`src/rtl/matrix_scale_sequencer_if.sv`:
```
// Bundles the decode request, data-memory port and math-unit port of the
// 4x4 matrix scale sequencer. The sequencer side uses the master modport;
// the memory, math unit and decode environment use the slave modport.
interface matrix_scale_sequencer_if #(
    parameter int ADDR_W = 8
) ();
    // decode request and status
    logic              start;
    logic [ADDR_W-1:0] src_addr;
    logic [ADDR_W-1:0] dst_addr;
    logic [7:0]        scalar_in;
    logic              busy;
    logic              done;
    logic              error;

    // data memory port (synchronous RAM, one-cycle read latency)
    logic [ADDR_W-1:0] mem_addr;
    logic              mem_rd_en;
    logic [15:0]       mem_rd_data;
    logic              mem_wr_en;
    logic [15:0]       mem_wr_data;

    // math unit port
    logic [255:0]      math_matrix;
    logic [7:0]        math_scalar;
    logic              math_enable;
    logic [255:0]      math_result;
    logic              math_done;

    modport master (
        input  start, src_addr, dst_addr, scalar_in,
        output busy, done, error,
        output mem_addr, mem_rd_en, mem_wr_en, mem_wr_data,
        input  mem_rd_data,
        output math_matrix, math_scalar, math_enable,
        input  math_result, math_done
    );

    modport slave (
        output start, src_addr, dst_addr, scalar_in,
        input  busy, done, error,
        input  mem_addr, mem_rd_en, mem_wr_en, mem_wr_data,
        output mem_rd_data,
        input  math_matrix, math_scalar, math_enable,
        output math_result, math_done
    );
endinterface

```
`src/rtl/matrix_scale_sequencer.sv`:
```
// Memory-side controller for the 4x4 matrix scaling unit: reads 16 elements,
// packs them onto the 256-bit matrix bus, fires the math unit, waits for it
// (with a timeout) and writes the 16 result elements back to memory.
// Element k lives at base+k and at bus bits [16k+15:16k].
module matrix_scale_sequencer #(
    parameter int ADDR_W  = 8,
    parameter int TIMEOUT = 16
) (
    input  logic                     clk,
    input  logic                     nreset,
    matrix_scale_sequencer_if.master bus
);
    localparam int WAIT_W = $clog2(TIMEOUT + 1);

    typedef enum logic [2:0] {
        S_IDLE,
        S_READ,
        S_DRAIN,
        S_ISSUE,
        S_WAIT,
        S_WRITE,
        S_DONE
    } state_t;

    state_t              state_q, state_d;
    logic [3:0]          cnt_q, cnt_d;
    logic [WAIT_W-1:0]   wait_q, wait_d;
    logic                error_q, error_d;
    logic [ADDR_W-1:0]   src_q, dst_q;
    logic [7:0]          scalar_q;
    logic [255:0]        matrix_q;
    logic [255:0]        result_q;

    // control strobes and combinational outputs from the FSM
    logic                latch_en;
    logic                cap_en;
    logic [3:0]          cap_slot;
    logic                res_en;
    logic                busy;
    logic                done;
    logic [ADDR_W-1:0]   mem_addr;
    logic                mem_rd_en;
    logic                mem_wr_en;
    logic [15:0]         mem_wr_data;
    logic                math_enable;

    // State register and small control counters
    always_ff @(posedge clk or negedge nreset) begin
        if (!nreset) begin
            state_q <= S_IDLE;
            cnt_q   <= '0;
            wait_q  <= '0;
            error_q <= 1'b0;
        end else begin
            state_q <= state_d;
            cnt_q   <= cnt_d;
            wait_q  <= wait_d;
            error_q <= error_d;
        end
    end

    // Next-state, counter updates and per-state output decode
    always_comb begin
        state_d     = state_q;
        cnt_d       = cnt_q;
        wait_d      = wait_q;
        error_d     = error_q;
        latch_en    = 1'b0;
        cap_en      = 1'b0;
        cap_slot    = cnt_q - 4'd1;
        res_en      = 1'b0;
        busy        = 1'b1;
        done        = 1'b0;
        mem_addr    = '0;
        mem_rd_en   = 1'b0;
        mem_wr_en   = 1'b0;
        mem_wr_data = '0;
        math_enable = 1'b0;

        case (state_q)
            S_IDLE: begin
                busy = 1'b0;
                if (bus.start) begin
                    latch_en = 1'b1;
                    error_d  = 1'b0;
                    cnt_d    = '0;
                    state_d  = S_READ;
                end
            end
            S_READ: begin
                // data for the address issued last cycle arrives now
                mem_rd_en = 1'b1;
                mem_addr  = src_q + ADDR_W'(cnt_q);
                cap_en    = (cnt_q != 4'd0);
                cnt_d     = cnt_q + 4'd1;
                if (cnt_q == 4'd15) begin
                    state_d = S_DRAIN;
                end
            end
            S_DRAIN: begin
                cap_en   = 1'b1;
                cap_slot = 4'd15;
                state_d  = S_ISSUE;
            end
            S_ISSUE: begin
                // math_done is deliberately not looked at here
                math_enable = 1'b1;
                wait_d      = '0;
                state_d     = S_WAIT;
            end
            S_WAIT: begin
                if (bus.math_done) begin
                    res_en  = 1'b1;
                    cnt_d   = '0;
                    state_d = S_WRITE;
                end else if (wait_q == WAIT_W'(TIMEOUT - 1)) begin
                    error_d = 1'b1;
                    state_d = S_DONE;
                end else begin
                    wait_d = wait_q + WAIT_W'(1);
                end
            end
            S_WRITE: begin
                mem_wr_en   = 1'b1;
                mem_addr    = dst_q + ADDR_W'(cnt_q);
                mem_wr_data = result_q[{cnt_q, 4'd0} +: 16];
                cnt_d       = cnt_q + 4'd1;
                if (cnt_q == 4'd15) begin
                    state_d = S_DONE;
                end
            end
            S_DONE: begin
                done    = 1'b1;
                state_d = S_IDLE;
            end
            default: begin
                busy    = 1'b0;
                state_d = S_IDLE;
            end
        endcase
    end

    // Operand latches, matrix packing and result capture
    always_ff @(posedge clk or negedge nreset) begin
        if (!nreset) begin
            src_q    <= '0;
            dst_q    <= '0;
            scalar_q <= '0;
            matrix_q <= '0;
            result_q <= '0;
        end else begin
            if (latch_en) begin
                src_q    <= bus.src_addr;
                dst_q    <= bus.dst_addr;
                scalar_q <= bus.scalar_in;
            end
            if (cap_en) begin
                matrix_q[{cap_slot, 4'd0} +: 16] <= bus.mem_rd_data;
            end
            if (res_en) begin
                result_q <= bus.math_result;
            end
        end
    end

    assign bus.busy        = busy;
    assign bus.done        = done;
    assign bus.error       = error_q;
    assign bus.mem_addr    = mem_addr;
    assign bus.mem_rd_en   = mem_rd_en;
    assign bus.mem_wr_en   = mem_wr_en;
    assign bus.mem_wr_data = mem_wr_data;
    assign bus.math_matrix = matrix_q;
    assign bus.math_scalar = scalar_q;
    assign bus.math_enable = math_enable;
endmodule

```
`src/flat_wrapper.sv`:
```
// flat-port wrapper written by rule: the top's interface ports become plain ports
module matrix_scale_sequencer_flat 
#(
    parameter int ADDR_W  = 8,
    parameter int TIMEOUT = 16
)
  (clk, nreset, bus_start, bus_src_addr, bus_dst_addr, bus_scalar_in, bus_busy, bus_done, bus_error, bus_mem_addr, bus_mem_rd_en, bus_mem_wr_en, bus_mem_wr_data, bus_mem_rd_data, bus_math_matrix, bus_math_scalar, bus_math_enable, bus_math_result, bus_math_done);
  matrix_scale_sequencer_if #(.ADDR_W(ADDR_W)) bus_i ();
  input  logic clk;
  input  logic nreset;
  input wire logic [$bits(bus_i.start)-1:0] bus_start;
  input wire logic [$bits(bus_i.src_addr)-1:0] bus_src_addr;
  input wire logic [$bits(bus_i.dst_addr)-1:0] bus_dst_addr;
  input wire logic [$bits(bus_i.scalar_in)-1:0] bus_scalar_in;
  output wire logic [$bits(bus_i.busy)-1:0] bus_busy;
  output wire logic [$bits(bus_i.done)-1:0] bus_done;
  output wire logic [$bits(bus_i.error)-1:0] bus_error;
  output wire logic [$bits(bus_i.mem_addr)-1:0] bus_mem_addr;
  output wire logic [$bits(bus_i.mem_rd_en)-1:0] bus_mem_rd_en;
  output wire logic [$bits(bus_i.mem_wr_en)-1:0] bus_mem_wr_en;
  output wire logic [$bits(bus_i.mem_wr_data)-1:0] bus_mem_wr_data;
  input wire logic [$bits(bus_i.mem_rd_data)-1:0] bus_mem_rd_data;
  output wire logic [$bits(bus_i.math_matrix)-1:0] bus_math_matrix;
  output wire logic [$bits(bus_i.math_scalar)-1:0] bus_math_scalar;
  output wire logic [$bits(bus_i.math_enable)-1:0] bus_math_enable;
  input wire logic [$bits(bus_i.math_result)-1:0] bus_math_result;
  input wire logic [$bits(bus_i.math_done)-1:0] bus_math_done;
  assign bus_i.start = bus_start;
  assign bus_i.src_addr = bus_src_addr;
  assign bus_i.dst_addr = bus_dst_addr;
  assign bus_i.scalar_in = bus_scalar_in;
  assign bus_busy = bus_i.busy;
  assign bus_done = bus_i.done;
  assign bus_error = bus_i.error;
  assign bus_mem_addr = bus_i.mem_addr;
  assign bus_mem_rd_en = bus_i.mem_rd_en;
  assign bus_mem_wr_en = bus_i.mem_wr_en;
  assign bus_mem_wr_data = bus_i.mem_wr_data;
  assign bus_i.mem_rd_data = bus_mem_rd_data;
  assign bus_math_matrix = bus_i.math_matrix;
  assign bus_math_scalar = bus_i.math_scalar;
  assign bus_math_enable = bus_i.math_enable;
  assign bus_i.math_result = bus_math_result;
  assign bus_i.math_done = bus_math_done;
  matrix_scale_sequencer #(.ADDR_W(ADDR_W), .TIMEOUT(TIMEOUT)) u_core (.clk(clk), .nreset(nreset), .bus(bus_i));
endmodule
```
`config.mk`:
```
export PLATFORM = ihp-sg13g2
export DESIGN_NAME = matrix_scale_sequencer_flat
export DESIGN_NICKNAME = d
export VERILOG_FILES = /design/src/rtl/matrix_scale_sequencer_if.sv /design/src/rtl/matrix_scale_sequencer.sv /design/src/flat_wrapper.sv
export SDC_FILE = /design/constraint.sdc
export NUM_CORES = 1
export LEC_CHECK = 0
export ABC_CLOCK_PERIOD_IN_PS = 3900
export CORE_MARGIN = 25
export CORE_UTILIZATION = 45
export DETAILED_ROUTE_END_ITERATION = 8
export DONT_BUFFER_PORTS = 1
export PLACE_DENSITY = 0.68
export REMOVE_ABC_BUFFERS = 1
export SKIP_LAST_GASP = 1
export SLEW_MARGIN = 20
export SYNTH_ARGS = -nofsm -noshare
export SYNTH_HDL_FRONTEND = slang
export SYNTH_SLANG_ARGS = --single-unit
```
`constraint.sdc`:
```
create_clock -name clk -period 3.9 [get_ports clk]
set_input_delay 0.585 -clock clk [delete_from_list [all_inputs] [get_ports clk]]
set_output_delay 0.585 -clock clk [all_outputs]
set_load 0.005 [all_outputs]
```
`ihp-sg13g2_excerpts/config.mk`:
```
# From ihp-sg13g2/config.mk (excerpt)
# A value set with ?= is a default, which the design's own settings replace.
export DONT_USE_CELLS += \
sg13g2_lgcp_1 \
sg13g2_sighold \
sg13g2_slgcp_1 \
sg13g2_dfrbp_2
export IO_PLACER_V ?= Metal2
export IO_PLACER_H ?= Metal3
export CORE_MARGIN ?= 17.5
export PLACE_DENSITY ?= 0.65
export MIN_ROUTING_LAYER    ?= Metal2
export MAX_ROUTING_LAYER    ?= Metal5
```
`ihp-sg13g2_excerpts/tech.lef`:
```
# From ihp-sg13g2/lef/sg13g2_tech.lef (excerpt)
LAYER Metal2
  TYPE ROUTING ;
  DIRECTION VERTICAL ;
  PITCH 0.48 ;
  WIDTH 0.20 ;
END Metal2
LAYER Metal3
  TYPE ROUTING ;
  DIRECTION HORIZONTAL ;
  PITCH 0.42 ;
  WIDTH 0.20 ;
END Metal3
LAYER Metal4
  TYPE ROUTING ;
  DIRECTION VERTICAL ;
  PITCH 0.48 ;
  WIDTH 0.20 ;
END Metal4
LAYER Metal5
  TYPE ROUTING ;
  DIRECTION HORIZONTAL ;
  PITCH 0.42 ;
  WIDTH 0.20 ;
END Metal5
# From ihp-sg13g2/lef/sg13g2_stdcell.lef (excerpt)
SITE CoreSite
  CLASS CORE ;
  SIZE 0.48 BY 3.78 ;
END CoreSite
```
`ihp-sg13g2_excerpts/setRC.tcl`:
```
# From ihp-sg13g2/setRC.tcl (excerpt)
# Resistance in kohm and capacitance in pF, per um of wire. Final timing uses extracted values instead.
set_layer_rc -layer Metal2 -resistance 2.53519E-03 -capacitance 1.69121E-04
set_layer_rc -layer Metal3 -resistance 1.54329E-03 -capacitance 1.82832E-04
set_layer_rc -layer Metal4 -resistance 6.31424E-04 -capacitance 1.66454E-04
set_layer_rc -layer Metal5 -resistance 6.84051E-04 -capacitance 8.57431E-05
set_wire_rc -signal -resistance 2.07259E-03 -capacitance 1.73072E-04
set_wire_rc -clock -resistance 2.48603E-03 -capacitance 1.44812E-04
```
`ihp-sg13g2_excerpts/cells.lib`:
```
/* An excerpt, not the whole library; the values are those that the flow read. It holds, for a
   selection of cell families, the type with the most instances after synthesis. It also covers part
   of the worst setup path after layout. Delay tables are given for some arcs of that path, cut to
   the rows and columns near its slews and loads. The other tables are samples, cut to their first
   index points. Everything else is left out. */
/* ihp-sg13g2/lib/sg13g2_stdcell_typ_1p20V_25C.lib */
library (sg13g2_stdcell_typ_1p20V_25C) {
  delay_model : table_lookup;
  capacitive_load_unit (1,pf);
  leakage_power_unit : "1pW";
  time_unit : "1ns";
  voltage_unit : "1V";
  nom_temperature : 25;
  nom_voltage : 1.2;
  operating_conditions (sg13g2_stdcell_typ_1p20V_25C) {
    process : 1;
    temperature : 25;
    voltage : 1.2;
  }
  lu_table_template (TIMING_DELAY_7x7ds1) {
    variable_1 : input_net_transition;
    variable_2 : total_output_net_capacitance;
  }
  power_lut_template (passive_POWER_7x1ds1) {
    variable_1 : input_transition_time;
  }
  cell (sg13g2_and2_1) {
    area : 9.072;
    pin (X) {
      direction : "output";
      function : "(A*B)";
      timing () {
        related_pin : "A";
        timing_sense : positive_unate;
        timing_type : combinational;
        cell_rise (TIMING_DELAY_7x7ds1) {
          index_1 ("0.0966, 0.174, 0.3294");
          index_2 ("0.001, 0.0234");
          values ( \
            "0.0984872, 0.168245", \
            "0.119611, 0.190195", \
            "0.149466, 0.222967" \
          );
        }
      }
    }
    pin (A) {
      direction : "input";
      capacitance : 0.00254256;
      rise_capacitance : 0.00254437;
      fall_capacitance : 0.00254074;
    }
    pin (B) {
      direction : "input";
      capacitance : 0.00253612;
      rise_capacitance : 0.0025895;
      fall_capacitance : 0.00248274;
    }
  }
  cell (sg13g2_buf_1) {
    area : 7.2576;
    pin (X) {
      direction : "output";
      function : "A";
      timing () {
        related_pin : "A";
        timing_sense : positive_unate;
        timing_type : combinational;
        cell_rise (TIMING_DELAY_7x7ds1) {
          index_1 ("0.174, 0.3294, 0.6408, 1.263");
          index_2 ("0.001, 0.0234, 0.039, 0.0648, 0.108, 0.18");
          values ( \
            "0.103788, 0.170779, 0.214343, 0.286279, 0.406452, 0.606907", \
            "0.132908, 0.202704, 0.246186, 0.317797, 0.437829, 0.63809", \
            "0.172056, 0.249008, 0.292117, 0.363637, 0.483223, 0.683356", \
            "0.224761, 0.315172, 0.358203, 0.429152, 0.5489, 0.747993" \
          );
        }
      }
    }
    pin (A) {
      direction : "input";
      capacitance : 0.00226339;
      rise_capacitance : 0.00229273;
      fall_capacitance : 0.00223405;
    }
  }
  cell (sg13g2_dfrbpq_1) {
    area : 48.9888;
    cell_leakage_power : 510.516;
    pin (Q) {
      direction : "output";
      function : "IQ";
      timing () {
        related_pin : "CLK";
        timing_sense : non_unate;
        timing_type : rising_edge;
        cell_fall (TIMING_DELAY_7x7ds1) {
          index_1 ("0.0186, 0.0966, 0.174");
          index_2 ("0.039, 0.0648, 0.108");
          values ( \
            "0.243731, 0.300859, 0.396453", \
            "0.281603, 0.338701, 0.434144", \
            "0.306819, 0.363899, 0.459339" \
          );
        }
      }
    }
    pin (CLK) {
      direction : "input";
      capacitance : 0.00276968;
      rise_capacitance : 0.00296935;
      fall_capacitance : 0.00253673;
      internal_power () {
        rise_power (passive_POWER_7x1ds1) {
          index_1 ("0.0186, 0.0966");
          values ( \
            "0.0110468, 0.0106605" \
          );
        }
      }
    }
    pin (D) {
      direction : "input";
      capacitance : 0.00141962;
      rise_capacitance : 0.00140953;
      fall_capacitance : 0.00142972;
    }
    pin (RESET_B) {
      direction : "input";
      capacitance : 0.00508666;
      rise_capacitance : 0.00509659;
      fall_capacitance : 0.00507838;
    }
    ff (IQ,IQN) {
      clear : "RESET_B'";
      clocked_on : "CLK";
      next_state : "D";
    }
  }
  cell (sg13g2_inv_1) {
    area : 5.4432;
    pin (Y) {
      direction : "output";
      function : "!(A)";
      timing () {
        related_pin : "A";
        timing_sense : negative_unate;
        timing_type : combinational;
        cell_rise (TIMING_DELAY_7x7ds1) {
          index_1 ("0.174, 0.3294, 0.6408, 1.263");
          index_2 ("0.0234, 0.039, 0.0648");
          values ( \
            "0.16103, 0.211237, 0.285953", \
            "0.213087, 0.276414, 0.363301", \
            "0.288689, 0.374069, 0.487653", \
            "0.386189, 0.508826, 0.663145" \
          );
        }
      }
    }
    pin (A) {
      direction : "input";
      capacitance : 0.00286745;
      rise_capacitance : 0.0029192;
      fall_capacitance : 0.00281571;
    }
  }
  cell (sg13g2_mux2_1) {
    area : 18.144;
    cell_leakage_power : 246.339;
    pin (X) {
      direction : "output";
      function : "(!S*A0)+(S*A1)";
    }
    pin (A0) {
      direction : "input";
      capacitance : 0.00278055;
      rise_capacitance : 0.00282301;
      fall_capacitance : 0.00273808;
    }
    pin (A1) {
      direction : "input";
      capacitance : 0.00288461;
      rise_capacitance : 0.0029269;
      fall_capacitance : 0.00284232;
    }
    pin (S) {
      direction : "input";
      capacitance : 0.00505031;
      rise_capacitance : 0.00509659;
      fall_capacitance : 0.00500403;
    }
  }
  cell (sg13g2_nand2_1) {
    area : 7.2576;
    cell_leakage_power : 81.2456;
    pin (Y) {
      direction : "output";
      function : "!(A*B)";
    }
    pin (A) {
      direction : "input";
      capacitance : 0.00288593;
      rise_capacitance : 0.00292764;
      fall_capacitance : 0.00284422;
    }
    pin (B) {
      direction : "input";
      capacitance : 0.00297812;
      rise_capacitance : 0.00309603;
      fall_capacitance : 0.0028602;
    }
  }
  cell (sg13g2_nand3b_1) {
    area : 12.7008;
    pin (Y) {
      direction : "output";
      function : "!(!A_N*B*C)";
      timing () {
        related_pin : "A_N";
        timing_sense : positive_unate;
        timing_type : combinational;
        cell_fall (TIMING_DELAY_7x7ds1) {
          index_1 ("0.0186, 0.0966, 0.174");
          index_2 ("0.0648, 0.108");
          values ( \
            "0.461502, 0.71923", \
            "0.493611, 0.751407", \
            "0.513288, 0.772956" \
          );
        }
      }
    }
    pin (A_N) {
      direction : "input";
      capacitance : 0.00222256;
      rise_capacitance : 0.00225252;
      fall_capacitance : 0.00219259;
    }
    pin (B) {
      direction : "input";
      capacitance : 0.00297309;
      rise_capacitance : 0.00307879;
      fall_capacitance : 0.00286738;
    }
    pin (C) {
      direction : "input";
      capacitance : 0.00298984;
      rise_capacitance : 0.00311115;
      fall_capacitance : 0.00286853;
    }
  }
  cell (sg13g2_o21ai_1) {
    area : 9.072;
    cell_leakage_power : 126.64;
    pin (Y) {
      direction : "output";
      function : "!((A1+A2)*B1)";
    }
    pin (A1) {
      direction : "input";
      capacitance : 0.00337155;
      rise_capacitance : 0.00346418;
      fall_capacitance : 0.00327892;
    }
    pin (A2) {
      direction : "input";
      capacitance : 0.0033406;
      rise_capacitance : 0.00352754;
      fall_capacitance : 0.00315366;
    }
    pin (B1) {
      direction : "input";
      capacitance : 0.00320963;
      rise_capacitance : 0.00329962;
      fall_capacitance : 0.00311964;
    }
  }
}
```
The excerpt's cells in the synthesized netlist
{ "synth_cells_by_type": {"columns": ["lib_cell", "count", "total_area_um2"], "rows": [
  ["dfrbpq_1", 549, 26894.9],
  ["mux2_1", 473, 8582.1],
  ["nand2_1", 106, 769.3],
  ["o21ai_1", 92, 834.6],
  ["buf_1", 55, 399.2],
  ["and2_1", 36, 326.6],
  ["inv_1", 9, 49.0],
  ["nand3b_1", 5, 63.5],
  ["types not in the excerpt (21)", 290, 5452.1],
  ["total", 1615, 43371.2]
]} }

Worst setup path after layout, arc by arc
Loads are pin plus wire capacitance. Wire resistance can move a delay away from a plain table lookup.
{ "layout_path_start": {"path_kind": "flip-flop to output port", "launch_clk_at_ns": 0.3314} }
{ "layout_path_arcs": {"columns": ["lib_cell", "arc", "edge_in_out", "input_wire_delay_ns", "input_slew_ns", "fanout", "output_load_pF", "arc_delay_ns"], "rows": [
  ["dfrbpq_1", "CLK to Q", "rise to fall", 0.0000, 0.0246, 8, 0.0406, 0.2500],
  ["nand3b_1", "A_N to Y", "fall to fall", 0.0005, 0.1293, 8, 0.0671, 0.5143],
  ["inv_1", "A to Y", "fall to rise", 0.0015, 0.5625, 4, 0.0354, 0.3302],
  ["buf_1", "A to X", "rise to rise", 0.0004, 0.2633, 7, 0.0879, 0.3667],
  ["buf_1", "A to X", "rise to rise", 0.0027, 0.3608, 7, 0.0363, 0.2426],
  ["and2_1", "A to X", "rise to rise", 0.0010, 0.1547, 1, 0.0122, 0.1495]
]} }
{ "layout_path_end": {"arrival_ns": 2.1910, "required_ns": 3.3150, "slack_ns": 1.1240} }

==> key figures <==
Yosys
  – Synth Instances: between 1500 and 2000
  – Sequential fraction of the synthesis area: 62.0%
  – Ys flop type: dfrbpq_1
  – Mapped Area: 43400 sq um
  – Mapped Avg Cell Area: 26.9 sq um
  – Synth unique cells: 29
  – Synthesized flop and latch total: 549
  – Yosys warns: 1

STA
  – Rel. slew slack: 60.5%
  – Fmax: 0.360 GHz
  – RSZ-0062 raised after global routing: no
  – Clock skew: roughly 0.007 ns
  – Max-slew violations: 0
  – Post-route clock period utilization: 71.2%
  – Final setup violation count: 0
  – Fin crit period: ~2.8 ns
  – Max-fanout violation count: 2
  – Setup TNS: 0 ns
  – Slew @ Worst Pin: slightly below 1 ns
  – Final hold violation count: 0

Clock network
  – Clock transition at the registers of the reported paths: around 0.030 ns
  – Total CTS buffers: 86
  – TritonCTS clock tree: done
  – Number of H-tree levels: 4
  – Post-CTS Setup Repair Bufs: 0
  – Hold buffers post-CTS: 0
  – Worst-Skew Late Latency: 0.34 ns
  – Cts repair resizes: 0
  – Clock Tree Buf Depth: 3
  – Root buf cell: buf_16
  – Clk sinks: 549

Drt
  – Via-per-instance ratio: 7.56
  – DR pass1 iterations: 4
  – Post-route ant nets: 0
  – DR iter-0 viols: 662
  – Total wire length: a little over 100 mm
  – Via count: 12800
  – DRC Markers: 0
  – WL/cell: 59.7 um

Power and ir drop
  – Leak Pwr: between 3 and 4 uW
  – Peak supply drop: 0.00803 V
  – Int Power: approximately 17000 uW
  – Combinational Power Share: 17.2%
  – Cell Pwr Density: roughly 460 nW/um^2
  – Clock power share: 25.0%
  – Net Switching: roughly 4600 uW
  – Sw Ratio: 21.4%
  – Register share of total power: 57.8%

Floorplan
  – # Taps: 0
  – Total die area: 130000 sq um
  – Die H: approximately 360 um
  – Ports: 594
  – Core Area: ~95000 sq um
  – Die Width: 360 um
  – Std cell rows: 81
  – Starting density of the core: 45.8%

Cells and area
  – Filler cells: 4765
  – Fin nets: 1980
  – Commonest non-fill, non-tap cell in the layout: dfrbpq_1
  – Layout cell share with drive strength beyond 1: 6.80%
  – Area grow syn2layout: 8.10%
  – Ant. Diodes: 0
  – Final Non-Filler Cells: between 1500 and 2000
  – Commonest non-fill, non-tap cells in the layout: dfrbpq_1, mux2_1, buf_1, nand2_1, buf_16

Min path
  – Hold WC Path Type: register to register

Setup path
  – Critical path class: register to primary output
  – CP Max Fanout: 8
  – Critical Path RT: 3.31 ns
  – Startpoint types: register
  – Critical path endpoint category: primary output
  – CP arrival: 2.19 ns

Run
  – Max_cap viols: 0

Global routing
  – Global Route Usage Sum: 9.86%
  – Global-route wire length before repair: 138 mm
  – Grt total ovfl: 0
  – Largest net degree at the start of global routing: 550
  – Vias in the first global route: 14100
  – Antenna violations before repair: 1

Placed design
  – Post-detail-place hpwl: slightly below 80 mm
  – Port buffer count: 0
  – DP Cell Count: around 1600
  – RD Place Congestion: ~0.65

Status
  – Outcome: finished with violations
  – Failing checks: max-fanout violations
-- synth_stat cells (3+ instances only) --
library cell | instances | area share (%)
inv_1 | 9 | 0.11
nand3_1 | 9 | 0.19
xnor2_1 | 5 | 0.17
and2_1 | 36 | 0.75
buf_4 | 26 | 0.87
nor2_1 | 26 | 0.44
buf_8 | 30 | 1.6
nand3b_1 | 5 | 0.15
buf_2 | 45 | 0.94
or2_1 | 4 | 0.084
buf_1 | 55 | 0.92
a22oi_1 | 5 | 0.13
nand4_1 | 4 | 0.10
nand2_1 | 106 | 1.8
dfrbpq_1 | 549 | 62
nor2_2 | 3 | 0.075
mux2_1 | 473 | 20
a221oi_1 | 3 | 0.10
nand2b_1 | 5 | 0.10
nand2_2 | 10 | 0.25
a21oi_1 | 14 | 0.29
mux4_1 | 75 | 6.6
nor2b_1 | 4 | 0.084
a21o_1 | 6 | 0.18
o21ai_1 | 92 | 1.9
nor3_1 | 11 | 0.23
-- through the flow --
stage	worst slack (ns)	area, sq um	utilization [%]	total power [uW]	hold WS [ns]
floorplan	-1.29	41500	-	15400	0.258
global placement	1.51	42400	44.8	16100	0.269
detailed placement	1.44	42400	44.8	16200	0.269
CTS	1.04	46900	49.4	21500	0.278
global route	0.950	46900	49.5	22200	0.299
finish	1.12	46900	49.5	21500	0.276
-- final timing paths --
kind	start	to	slack (ns)	cells after the start
max in group asynchronous	nreset	u_core.bus.math_matrix[37]	2.22	1
worst max register to register	u_core.cnt_q[2]	u_core.bus.math_matrix[50]	1.57	6
min in group asynchronous	nreset	u_core.result_q[241]	0.39	0
worst min-delay path	u_core.wait_q[4]	u_core.wait_q[4]	0.28	1
worst min register to register	u_core.wait_q[4]	u_core.wait_q[4]	0.28	1
worst max-delay path	u_core.state_q[1]	bus_mem_wr_data[14]	1.12	5
-- power by group through the flow --
| stage | Clock, uW | Sequential [uW] | Combinational, uW |
|---|---|---|---|
| CTS | 5400 | 12500 | 3680 |
| detailed placement | 0 | 12500 | 3660 |
| floorplan | 0 | 11800 | 3570 |
| global route | 5590 | 12600 | 4000 |
| global placement | 0 | 12500 | 3580 |
| finish | 5370 | 12400 | 3700 |
-- layout make-up --
type	count	area [sq um]	area share, %
clock buffers	98	4420	9.43
multi-input cells	899	14500	31.0
inverters	11	63.5	0.135
flip-flops and latches	549	26900	57.4
repair buffers	133	983	2.10
-- kinds of logic after synthesis --
| logic type | count (synthesis) | share of synthesized area (%) |
|---|---|---|
| buffers and inverters | 167 | 4.51 |
| XOR/XNOR | 7 | 0.234 |
| flip-flops | 549 | 62.0 |
| AND/OR/NAND/NOR | 224 | 4.25 |
| multiplexers | 548 | 26.4 |
| AO/OA/AOI/OAI | 120 | 2.62 |
-- routing by layer --
metal	up-vias	GRT usage [%]	routed length [um]
Metal1	6377	-	-
Metal3	135	21.5	61600
Metal4	2	0.0160	611
Metal2	6261	17.2	38500
Metal5	-	0.0752	209
-- critical path, stage by stage, from the launching register on --
cell	delay, ns
dfrbpq_1	0.25
nand3b_1	0.51
inv_1	0.33
buf_1	0.37
buf_1	0.24
and2_1	0.15
-- registers in the layout, indices dropped and copies added, names as in the netlist --
signal / count
u_core.state_q: 3
u_core.src_q: 8
u_core.bus.error: 1
u_core.bus.math_matrix: 256
u_core.cnt_q: 4
u_core.bus.math_scalar: 8
u_core.dst_q: 8
u_core.wait_q: 5
u_core.result_q: 256
Power figures use the tool's default switching activity.
